--- config.mk ---
export PLATFORM = asap7
export DESIGN_NAME = angle_scaler
export DESIGN_NICKNAME = d
export VERILOG_FILES = /design/src/rtl/angle_pkg.sv /design/src/rtl/delay_counter.sv /design/src/rtl/angle_scaler.sv
export SDC_FILE = /design/constraint.sdc
export NUM_CORES = 1
export LEC_CHECK = 0
export BUFFER_PORTS_ARGS = -buffer_cell BUFx2_ASAP7_75t_R
export CAP_MARGIN = 15
export CELL_PAD_IN_SITES_DETAIL_PLACEMENT = 1
export CELL_PAD_IN_SITES_GLOBAL_PLACEMENT = 2
export CORE_UTILIZATION = 43
export CORNER = BC
export DETAILED_ROUTE_END_ITERATION = 10
export PLACE_DENSITY = 0.95
export SYNTH_ARGS = -nofsm -noshare
export SYNTH_HDL_FRONTEND = slang
export SYNTH_SLANG_ARGS = --single-unit
--- constraint.sdc ---
# times in ps, capacitances in fF
create_clock -name clk -period 540 [get_ports clk]
set_clock_uncertainty 15 [all_clocks]
set_input_delay 54 -clock clk [delete_from_list [all_inputs] [get_ports clk]]
set_output_delay 54 -clock clk [all_outputs]
set_load 1 [all_outputs]
--- src/rtl/angle_pkg.sv ---
// Shared types and fixed-point constants for the cosine range-reduction front end.
// All angles are Q.20 fixed point held in 32 bits.
package angle_pkg;

  typedef enum logic [2:0] {
    IDLE    = 3'd0,
    CONVERT = 3'd1,
    REDUCE  = 3'd2,
    FOLD    = 3'd3,
    DONE    = 3'd4
  } state_t;

  localparam logic [31:0] PI_2   = 32'd1647099;
  localparam logic [31:0] PI     = 32'd3294199;
  localparam logic [31:0] PI3_2  = 32'd4941298;
  localparam logic [31:0] TWO_PI = 32'd6588397;

  localparam int EXP_WIDTH  = 8;
  localparam int FRAC_WIDTH = 23;
  localparam int EXP_BIAS   = 127;

  typedef struct packed {
    logic [31:0] scaled;
    logic        sign;
  } fold_t;

  // Maps r in [0, 2*pi) onto [0, pi/2] and returns the sign cos(r) must carry.
  function automatic fold_t fold_angle(input logic [31:0] r);
    fold_t f;
    if (r <= PI_2) begin
      f.scaled = r;
      f.sign   = 1'b0;
    end else if (r < PI) begin
      f.scaled = PI - r;
      f.sign   = 1'b1;
    end else if (r <= PI3_2) begin
      f.scaled = r - PI;
      f.sign   = 1'b1;
    end else begin
      f.scaled = TWO_PI - r;
      f.sign   = 1'b0;
    end
    return f;
  endfunction

endpackage

--- src/rtl/delay_counter.sv ---
// Saturating up-counter: done rises once the count reaches max and holds until rst.
// Shared with the CORDIC engine as its iteration bound.
module delay_counter #(
  parameter int COUNTER_WIDTH = 10
) (
  input  logic                     clk,
  input  logic                     rst,
  input  logic [COUNTER_WIDTH-1:0] max,
  output logic                     done
);

  logic [COUNTER_WIDTH-1:0] count;

  always_ff @(posedge clk) begin
    if (rst) begin
      count <= '0;
    end else if (count != max) begin
      count <= count + 1'b1;
    end
  end

  assign done = (count == max);

endmodule

--- src/rtl/angle_scaler.sv ---
// Converts an IEEE-754 single angle to Q11.20, reduces it modulo 2*pi and folds it
// into [0, pi/2], reporting the cosine sign; start/done handshake around a small FSM.
module angle_scaler
  import angle_pkg::*;
#(
  parameter int FLOAT_DATA_WIDTH = 32,
  parameter int FRACTIONAL_WIDTH = 20,
  parameter int MAX_EXP          = 6,
  parameter int MAX_REDUCE       = 21
) (
  input  logic                        clk,
  input  logic                        rst,
  input  logic                        clk_en,
  input  logic [FLOAT_DATA_WIDTH-1:0] angle,
  output logic [FLOAT_DATA_WIDTH-1:0] scaled,
  output logic                        sign,
  output logic                        done
);

  localparam logic signed [9:0] MAX_E   = 10'(MAX_EXP);
  localparam logic signed [9:0] MIN_E   = -10'sd24;
  localparam logic signed [9:0] SHIFT_E = 10'(FRAC_WIDTH - FRACTIONAL_WIDTH);

  state_t                        state;
  logic [FLOAT_DATA_WIDTH-2:0]   angle_q;
  logic [FLOAT_DATA_WIDTH-1:0]   mag;
  logic                          oor;

  logic [EXP_WIDTH-1:0]          exp_f;
  logic [FRAC_WIDTH-1:0]         frac_f;
  logic signed [9:0]             e_unb;
  logic [FLOAT_DATA_WIDTH-1:0]   m_ext;
  logic [4:0]                    shamt;
  logic [FLOAT_DATA_WIDTH-1:0]   conv_mag;
  logic                          conv_oor;
  fold_t                         folded;

  logic                          cnt_clr;
  logic                          cnt_done;

  // cos is even, so the input sign bit is dropped
  logic angle_sign_unused;
  assign angle_sign_unused = angle[FLOAT_DATA_WIDTH-1];

  assign exp_f  = angle_q[FRAC_WIDTH +: EXP_WIDTH];
  assign frac_f = angle_q[FRAC_WIDTH-1:0];
  assign e_unb  = $signed({2'b00, exp_f}) - 10'(EXP_BIAS);
  assign m_ext  = {{(FLOAT_DATA_WIDTH-FRAC_WIDTH-1){1'b0}}, 1'b1, frac_f};

  // Float to Q.20: the Q1.23 significand is shifted by e-3, truncating
  always_comb begin
    conv_oor = (exp_f == '1) || (e_unb > MAX_E);
    conv_mag = '0;
    shamt    = '0;
    if (!conv_oor && (exp_f != '0) && (e_unb >= MIN_E)) begin
      if (e_unb >= SHIFT_E) begin
        shamt    = 5'(e_unb - SHIFT_E);
        conv_mag = m_ext << shamt;
      end else begin
        shamt    = 5'(SHIFT_E - e_unb);
        conv_mag = m_ext >> shamt;
      end
    end
  end

  assign folded = fold_angle(mag);

  assign cnt_clr = rst || (state != REDUCE);

  delay_counter #(
    .COUNTER_WIDTH(10)
  ) u_reduce_bound (
    .clk (clk),
    .rst (cnt_clr),
    .max (10'(MAX_REDUCE)),
    .done(cnt_done)
  );

  // Out-of-range inputs still spend one cycle in REDUCE with mag=0, which keeps
  // every result on the same minimum latency
  always_ff @(posedge clk) begin
    if (rst) begin
      state   <= IDLE;
      angle_q <= '0;
      mag     <= '0;
      oor     <= 1'b0;
      scaled  <= '0;
      sign    <= 1'b0;
      done    <= 1'b0;
    end else begin
      done <= 1'b0;
      case (state)
        IDLE: begin
          if (clk_en) begin
            angle_q <= angle[FLOAT_DATA_WIDTH-2:0];
            state   <= CONVERT;
          end
        end
        CONVERT: begin
          mag   <= conv_mag;
          oor   <= conv_oor;
          state <= REDUCE;
        end
        REDUCE: begin
          if ((mag >= TWO_PI) && !cnt_done) begin
            mag <= mag - TWO_PI;
          end else begin
            state <= FOLD;
          end
        end
        FOLD: begin
          scaled <= oor ? '0 : folded.scaled;
          sign   <= oor ? 1'b0 : folded.sign;
          done   <= 1'b1;
          state  <= DONE;
        end
        DONE: begin
          // a start arriving while done is high is taken on the following edge
          if (clk_en) begin
            angle_q <= angle[FLOAT_DATA_WIDTH-2:0];
            state   <= CONVERT;
          end else begin
            state <= IDLE;
          end
        end
        default: state <= IDLE;
      endcase
    end
  end

endmodule

==> results of run 1 <==
-- registers in the layout (all words and copies together) (netlist names) --
| name | flops |
|---|---|
| state | 3 |
| oor | 1 |
| done | 1 |
| scaled | 32 |
| u_reduce_bound.count | 10 |
| sign | 1 |
| angle_q | 31 |
| mag | 32 |
-- kinds of logic after synthesis --
logic type,Yosys count,synth area share [%]
AO/OA/AOI/OAI,495,37.0
flip-flops,111,21.4
buffers and inverters,214,8.71
XOR/XNOR,62,6.59
AND/OR/NAND/NOR,435,26.3
-- worst paths after layout --
path	startpoint	end	slack, ps	cells past startpoint
worst max register to register	mag[0]$_SDFFE_PP0P_	mag[11]$_SDFFE_PP0P_	134	10
worst min-delay path	angle[2]	angle_q[2]$_SDFFE_PP0P_	12	3
worst min register to register	scaled[7]$_SDFFE_PP0P_	scaled[7]$_SDFFE_PP0P_	21	1
worst max-delay path	mag[0]$_SDFFE_PP0P_	mag[11]$_SDFFE_PP0P_	134	10
-- tightest hold or removal path, delay by kind of cell --
family                 cells  cell delay [ps]
AOI/OAI and AO/OA          1               21
buffers and inverters      2               22
-- through the flow --
stage / instances / utilization, % / power [mW] / worst slack, ps
floorplan: 1317 / - / 1.64 / 230
global placement: 1420 / 43.7 / 1.73 / 144
detailed placement: 1420 / 43.7 / 1.74 / 140
CTS: 1467 / 45.1 / 1.93 / 142
global route: 1467 / 45.1 / 2.00 / 124
finish: 1467 / 45.1 / 1.94 / 134
-- placed cells by master, fill, tap and decap left out, types with 4 or more instances in the layout --
cell type,instances
OR5x1,5
XNOR2x2,53
OR4x1,25
OR2x2,41
AND2x2,69
OA211x2,108
DFFHQNx1,110
AOI21x1,28
XOR2x2,8
BUFx3,8
OA22x2,5
OR3x1,63
AO32x1,12
OA31x2,4
BUFx4,9
OAI22x1,24
AND4x1,24
AND3x1,61
NOR2x1,58
NAND2x1,74
OA21x2,76
AO221x1,14
OAI21x1,34
AOI221x1,4
INVx1,102
BUFx2,98
AO21x1,157
AOI211x1,15
-- cell type report --
class                   count  area, um^2
clock buffers               9       0.919
clock inverters             7        1.72
fillers                  2346         191
inverters                 104        4.58
multi-input cells         992         106
flip-flops and latches    111        32.4
well taps                 138        4.02
repair buffers            106        7.84
-- power by group --
group          switching [mW]  internal (mW)
clock                   0.136         0.0577
combinational           0.653          0.635
sequential             0.0868          0.369
-- routing by layer --
layer / wire, um / up-vias / global-route usage (%)
M7: 0 / - / 0
M6: 0 / 0 / 0
M5: 54 / 2 / 1.84
M4: 267 / 44 / 1.69
M3: 1900 / 617 / 21.8
M2: 1520 / 6855 / 24.5
M1: - / 4742 / -
==> impl_metrics.json, run 1 <==
{
  "status": "completed",
  "grt_max_degree": 69,
  "fp-row-count": 69,
  "dp_hpwl_um": 2820,
  "drt_iter0_drc": 343,
  "crit_type": "register to register",
  "ys.flop_type": "DFFHQNx1",
  "hold_ws_ps": 11.8,
  "post-route-period-util_pct": 75.1,
  "cts_root_buf": "BUFx4",
  "p_per_area_nw_per_um2": 12300,
  "design_area_um2": 157,
  "critPathBufInv": 1,
  "port_buffers": 67,
  "drive_gt1_share_pct": 38.1,
  "leakagePower_nw": 103,
  "tightest_slew_ps": 194,
  "antennaDiodeCount": 0,
  "synth_cell_types": 46,
  "final_hold_viol_count": 0,
  "crit_fanout": 22,
  "postCtsSetupBuffers": 0,
  "track_usage_pct": 10.3,
  "numCtsBuffers": 9,
  "holdCritPathClass": "input port to register",
  "ios": 69,
  "clk_pin_slew_ps": 33,
  "synth_area_per_cell_um2": 0.115,
  "yosys_register_bits": 111,
  "ctsResizeCount": 0,
  "clk_path_buf_depth": 2,
  "start_kind": "register",
  "max-slew-margin-rel_pct": 39.5,
  "place_area_um2": 152,
  "syn_nets": 1352,
  "gr-total-overflow": 0,
  "clkSinkCount": 111,
  "vias": 12300,
  "die-area_um2": 430,
  "drv_cap": 0,
  "rsz0062_at_grt": "no",
  "setup-tns-final_ps": 0,
  "fmax_mhz": 2460,
  "yosysWarnings": 1,
  "grt_pass1_wl_um": 5830,
  "crit_chain": "AO211x2 > AO211x2 > AO211x2 > AND2x2 > AO21x1 > NAND2x1 > BUFx3 > OA21x2 > OA21x2 > AOI211x1",
  "die_x_um": 20.7,
  "first_global_vias": 11100,
  "cts-hold-fix-buffers": 31,
  "slowest_delay_ps": 85,
  "path_delay_family": "compound AO/OA/AOI/OAI gates",
  "initial_core_util_pct": 43.4,
  "clk_latency_ps": 58,
  "syn_area_um2": 151,
  "ys_seq_area_share_pct": 21.4,
  "coreArea_um2": 348,
  "async_flop_share_pct": 0,
  "netlist_instances": 1317,
  "end_kind": "register",
  "post_drt_wl_per_cell_um": 2.55,
  "worstPathArrival_ps": 436,
  "synth_top_cell_by_area": "DFFHQNx1",
  "gp_congestion": 0.589,
  "drc": 0,
  "cp_slowest_cell": "DFFHQNx1",
  "cts_tree": "done",
  "ir_drop_mv": 3.54,
  "ant_nets": 0,
  "crit_required_ps": 571,
  "totalWireLength_um": 3750,
  "synthToLayoutAreaGrowth_pct": 3.93,
  "yosysMostFrequentCell": "AO21x1",
  "maxSlewViolCount": 0,
  "die-height_um": 20.7,
  "layout.nets": 1359,
  "h-tree-depth": 3,
  "synthTopCellsByArea": "DFFHQNx1, AO21x1, OA211x2",
  "via_per_inst": 8.36,
  "dr.pass1.iters": 4,
  "layout_min_cycle_time_ps": 406,
  "synth_top_area_share_pct": 21.4,
  "setup_viol": 0,
  "synth_common_cells": "AO21x1, DFFHQNx1, OA211x2",
  "cp_common_cell": "AO211x2"
}
No activity file was read; power rests on OpenSTA's default activity.
==> run 2, diff against run 1 <==
--- a/config.mk
+++ b/config.mk
@@ -9,10 +9,10 @@
 export CAP_MARGIN = 15
 export CELL_PAD_IN_SITES_DETAIL_PLACEMENT = 1
 export CELL_PAD_IN_SITES_GLOBAL_PLACEMENT = 2
-export CORE_UTILIZATION = 43
+export CORE_UTILIZATION = 36
 export CORNER = BC
 export DETAILED_ROUTE_END_ITERATION = 10
-export PLACE_DENSITY = 0.95
+export PLACE_DENSITY = 0.86
 export SYNTH_ARGS = -nofsm -noshare
 export SYNTH_HDL_FRONTEND = slang
 export SYNTH_SLANG_ARGS = --single-unit
==> constraint.sdc (replaced) <==
# times in ps, capacitances in fF
create_clock -name clk -period 350 [get_ports clk]
set_clock_uncertainty 15 [all_clocks]
set_input_delay 35 -clock clk [delete_from_list [all_inputs] [get_ports clk]]
set_output_delay 35 -clock clk [all_outputs]
set_load 1 [all_outputs]
==> run 2 against run 1 <==
Compared with the run above: sequential cell count unchanged; wire length up 7.7%; worst setup slack worse by 120 ps; register-to-register slack worse by 120 ps; largest cell class unchanged; largest power group unchanged.
==> impl_metrics.json, run 2 (same netlist as run 1, synthesis figures left out) <==
{
  "status": "completed",
  "first_global_vias": 11700,
  "r2r_start": "mag[4]$_SDFFE_PP0P_",
  "ir_drop_mv": 4.98,
  "crit_chain": "AO211x2 > AO211x2 > AND2x2 > AO21x1 > NAND2x1 > BUFx3 > OA211x2 > AOI211x1",
  "cts_tree": "done",
  "drc": 0,
  "layout_min_cycle_time_ps": 339,
  "worstHoldEndpoint": "angle_q[0]$_SDFFE_PP0P_",
  "ant_nets": 0,
  "crit_fanout": 24,
  "rsz0062_at_grt": "no",
  "layout.nets": 1444,
  "power_mw": 3.06,
  "place_area_um2": 157,
  "drive_gt1_share_pct": 42.0,
  "design_area_um2": 164,
  "clkSinkCount": 111,
  "maxSlewViolCount": 0,
  "fin_ws_ps": 10.8,
  "hold_ws_ps": 5.29,
  "dp.cells": 1485,
  "end_kind": "register",
  "cp_common_cell": "AO211x2",
  "crit_required_ps": 381,
  "grt_pass1_wl_um": 6270,
  "start_kind": "register",
  "die_x_um": 22.5,
  "setup-tns-final_ps": 0,
  "wl_m4_um": 251,
  "initial_core_util_pct": 36.6,
  "layout_commonest_cell": "AO21x1",
  "max-slew-margin-rel_pct": 65.9,
  "ios": 69,
  "grt_max_degree": 57,
  "cts_root_buf": "BUFx4",
  "gp_congestion": 0.606,
  "totalWireLength_um": 4040,
  "die-area_um2": 506,
  "fin_util_pct": 39.7,
  "setup_viol": 0,
  "wl_m3_um": 2070,
  "leakagePower_nw": 110,
  "min-delay-start": "angle[0]",
  "holdCritPathClass": "input port to register",
  "rrSetupSlack_ps": 11,
  "h-tree-depth": 3,
  "post_drt_wl_per_cell_um": 2.58,
  "track_usage_pct": 9.61,
  "p_per_area_nw_per_um2": 18700,
  "dp_slack_ps": 15.1,
  "mostFrequentLayoutCells": "AO21x1, BUFx2, OA211x2, DFFHQNx1, INVx1",
  "vias": 12600,
  "tightest_slew_ps": 109,
  "postCtsSetupBuffers": 0,
  "reg2reg_depth": 8,
  "dr.pass1.iters": 4,
  "fp-row-count": 75,
  "clk_path_buf_depth": 2,
  "top_regs": "mag (32), scaled (32), angle_q (31)",
  "drv_cap": 0,
  "cp_slowest_cell": "DFFHQNx1",
  "drt_iter0_drc": 393,
  "instances_no_fill": 1564,
  "die-height_um": 22.5,
  "final_hold_viol_count": 0,
  "regToRegEndpoint": "mag[4]$_SDFFE_PP0P_",
  "min_path_cells": 4,
  "numCtsBuffers": 9,
  "via_per_inst": 8.03,
  "clk_pin_slew_ps": 26,
  "dp_hpwl_um": 3140,
  "wl_m2_um": 1650,
  "port_buffers": 67,
  "coreArea_um2": 413,
  "post-route-period-util_pct": 96.9,
  "crit_type": "register to register",
  "synthToLayoutAreaGrowth_pct": 8.60,
  "antennaDiodeCount": 0,
  "clk_latency_ps": 57,
  "worstPathArrival_ps": 370,
  "gr-total-overflow": 0,
  "slowest_delay_ps": 72,
  "fmax_mhz": 2950
}
## run 2: critical path, delay by kind of cell (launching register included)
family	cells	cell delay, ps
and+or+nand+nor	2	42
DFF	1	72
buffers and inverters	1	32
AOI/OAI and AO/OA	5	153
## run 2: layer usage
metal	part of all wire [%]	global-route usage (%)
M2	41	22.4
M3	51	20.4
M4	6.2	1.86
M5	1.6	1.62
M6	0	0
M7	0	0
## run 2: worst max path at each step
stage / slack, ps / end / from / cells after the start
after floorplan: 40 / scaled[19]$_SDFFE_PP0P_ / mag[7]$_SDFFE_PP0P_ / 11
after global placement: 19 / mag[4]$_SDFFE_PP0P_ / mag[2]$_SDFFE_PP0P_ / 9
after detailed placement: 15 / mag[4]$_SDFFE_PP0P_ / mag[2]$_SDFFE_PP0P_ / 9
after CTS: 11 / mag[4]$_SDFFE_PP0P_ / mag[2]$_SDFFE_PP0P_ / 9
after global routing: 3 / mag[4]$_SDFFE_PP0P_ / mag[4]$_SDFFE_PP0P_ / 8
final: 11 / mag[4]$_SDFFE_PP0P_ / mag[4]$_SDFFE_PP0P_ / 8
## run 2: repair_timing
action / in CTS / in global routing
endpoints found under the setup margin: 0 / 4
endpoints found under the hold margin: 32 / 0
hold buffers: 63 / 0
gates resized for setup: 0 / 2
## run 2: layout make-up
cell class / count / area, um^2
clock buffers: 10 / 1.15
clock inverters: 6 / 0.904
fillers: 2668 / 249
inverters: 104 / 4.58
multi-input cells: 992 / 106
flip-flops and latches: 111 / 32.4
well taps: 150 / 4.37
repair buffers: 191 / 15.1
## run 2: report_power, final
group | leakage, nW | switching (mW) | internal [mW] | total (mW)
combinational | 90.5 | 1.09 | 1.03 | 2.12
clock | 1.54 | 0.192 | 0.0997 | 0.292
sequential | 18.3 | 0.0819 | 0.570 | 0.652
total | 110 | 1.36 | 1.70 | 3.06
==> run 3, diff against run 2 <==
--- a/config.mk
+++ b/config.mk
@@ -9,6 +9,7 @@
 export CAP_MARGIN = 15
 export CELL_PAD_IN_SITES_DETAIL_PLACEMENT = 1
 export CELL_PAD_IN_SITES_GLOBAL_PLACEMENT = 2
+export CORE_ASPECT_RATIO = 1.5
 export CORE_UTILIZATION = 36
 export CORNER = BC
 export DETAILED_ROUTE_END_ITERATION = 10
==> run 3 against run 2 <==
Compared with the run above: register-to-register slack is essentially flat; critical path depth grew 1; global-route usage shrank 0.13 points; final cell count grew 0.45%; worst setup slack lost 0.26 ps; combinational power is essentially flat; total power grew 3.4%; non-clock buffer count shrank 27; fmax is essentially flat; sequential cell count is the same; sequential power shrank 0.8%; clock power grew 33%; critical path type unchanged; critical endpoint unchanged.
==> impl_metrics.json, run 3 (same netlist as run 1, synthesis figures left out) <==
{
  "post-route-period-util_pct": 97.0,
  "gr-total-overflow": 0,
  "ant_nets": 0,
  "instances_no_fill": 1571,
  "drv_cap": 0,
  "vias": 12300,
  "tightest_slew_ps": 111,
  "setup-tns-final_ps": 0,
  "leakagePower_nw": 111,
  "clk_pin_slew_ps": 19,
  "synthToLayoutAreaGrowth_pct": 8.72,
  "cts_tree": "done",
  "via_per_inst": 7.81,
  "h-tree-depth": 3,
  "crit_fanout": 25,
  "dp_hpwl_um": 3190,
  "port_buffers": 67,
  "dr.pass1.iters": 4,
  "gp_congestion": 0.630,
  "initial_core_util_pct": 36.5,
  "clk_latency_ps": 46,
  "max-slew-margin-rel_pct": 65.4,
  "design_area_um2": 164,
  "mostFrequentLayoutCells": "AO21x1, DFFHQNx1, OA211x2",
  "layout_commonest_cell": "AO21x1",
  "grt_pass1_wl_um": 6160,
  "post_drt_wl_per_cell_um": 2.55,
  "layout.nets": 1417,
  "die_x_um": 18.7,
  "grt_max_degree": 44,
  "crit_path_start": "mag[0]$_SDFFE_PP0P_",
  "setup_viol": 0,
  "place_area_um2": 159,
  "grt_use_m4_pct": 1.24,
  "rsz0062_at_grt": "no",
  "drt_iter0_drc": 377,
  "start_kind": "register",
  "busiest_layer": "M3",
  "nFillCells": 2691,
  "crit_type": "register to register",
  "layout_min_cycle_time_ps": 339,
  "maxSlewViolCount": 0,
  "clkSinkCount": 111,
  "dp.cells": 1524,
  "top_regs": "mag (32), scaled (32), angle_q (31)",
  "crit_required_ps": 368,
  "min-delay-start": "angle[5]",
  "drive_gt1_share_pct": 40.8,
  "numCtsBuffers": 9,
  "coreArea_um2": 414,
  "clk_path_buf_depth": 2,
  "die-area_um2": 507,
  "cts_root_buf": "BUFx8",
  "fin_ws_ps": 10.6,
  "fp-row-count": 92,
  "status": "completed",
  "dp_slack_ps": 14.3,
  "worstPathArrival_ps": 357,
  "ir_drop_mv": 8.15,
  "totalWireLength_um": 4010,
  "fmax_mhz": 2950,
  "drc": 0,
  "ios": 69,
  "antennaDiodeCount": 0,
  "p_per_area_nw_per_um2": 19300,
  "end_kind": "register",
  "grt_use_m3_pct": 22.3,
  "holdCritPathClass": "input port to register",
  "r2r_start": "mag[0]$_SDFFE_PP0P_",
  "first_global_vias": 11600,
  "die-height_um": 27.1,
  "track_usage_pct": 9.48,
  "grtUsagem2_pct": 18.9,
  "final_hold_viol_count": 0
}
-- run 3: cell count changes in the layout (fill, tap and decap cells not counted), sizes merged --
cell / delta
BUF: -25
INV: -2
-- run 3: critical path, cell delays in order (launching register included) --
cell      delay, ps
DFFHQNx2         54
AO211x2          33
AO211x2          31
AO211x2          25
AND2x2           20
AO21x1           27
NAND2x1          20
BUFx3            33
OA211x2          44
AOI211x1         10
-- run 3: area by class of cell --
type | instances | area [um^2] | area share [%]
Clock buffer | 12 | 2.36 | 1.44
Multi-Input combinational cell | 992 | 106 | 64.3
Clock inverter | 4 | 0.685 | 0.417
Inverter | 104 | 4.58 | 2.79
Timing Repair Buffer | 164 | 13.3 | 8.11
Sequential cell | 111 | 32.4 | 19.7
Tap cell | 184 | 5.37 | 3.27
-- run 3: per-layer routing --
metal / wire [um] / up-vias
M3: 2260 / 514
M2: 1420 / 6833
M1: - / 4857
M5: 125 / 2
M7: 0 / -
M6: 1 / 0
M4: 212 / 71
-- run 3: power by group --
group	leakage (nW)	total, mW	switching (mW)	internal, mW
Sequential	18.2	0.647	0.0758	0.572
Clock	2.55	0.388	0.196	0.192
Combinational	90.0	2.13	1.09	1.04
-- run 3: stage by stage --
step / hold WS [ps] / util (%) / total power, mW
after floorplan: 19.0 / - / 2.54
after global placement: 20.0 / 38.3 / 2.76
after detailed placement: 20.4 / 38.3 / 2.78
after CTS: 2.00 / 39.6 / 3.16
after global routing: 1.50 / 39.6 / 3.26
final: 3.76 / 39.6 / 3.17
-- run 3: final timing paths --
check                            end  slack [ps]  cells past startpoint
max reg2reg      mag[4]$_SDFFE_PP0P_          11                      9
max              mag[4]$_SDFFE_PP0P_          11                      9
min reg2reg   scaled[7]$_SDFFE_PP0P_          20                      1
min          angle_q[5]$_SDFFE_PP0P_           4                      3
-- run 3: timing repair --
action / 4_1_cts / 5_1_grt
setup buffers: 0 / 0
hold buffers: 31 / 0
hold endpoints to repair: 31 / 0
resized for setup: 0 / 1
endpoints found under the setup margin: 0 / 3
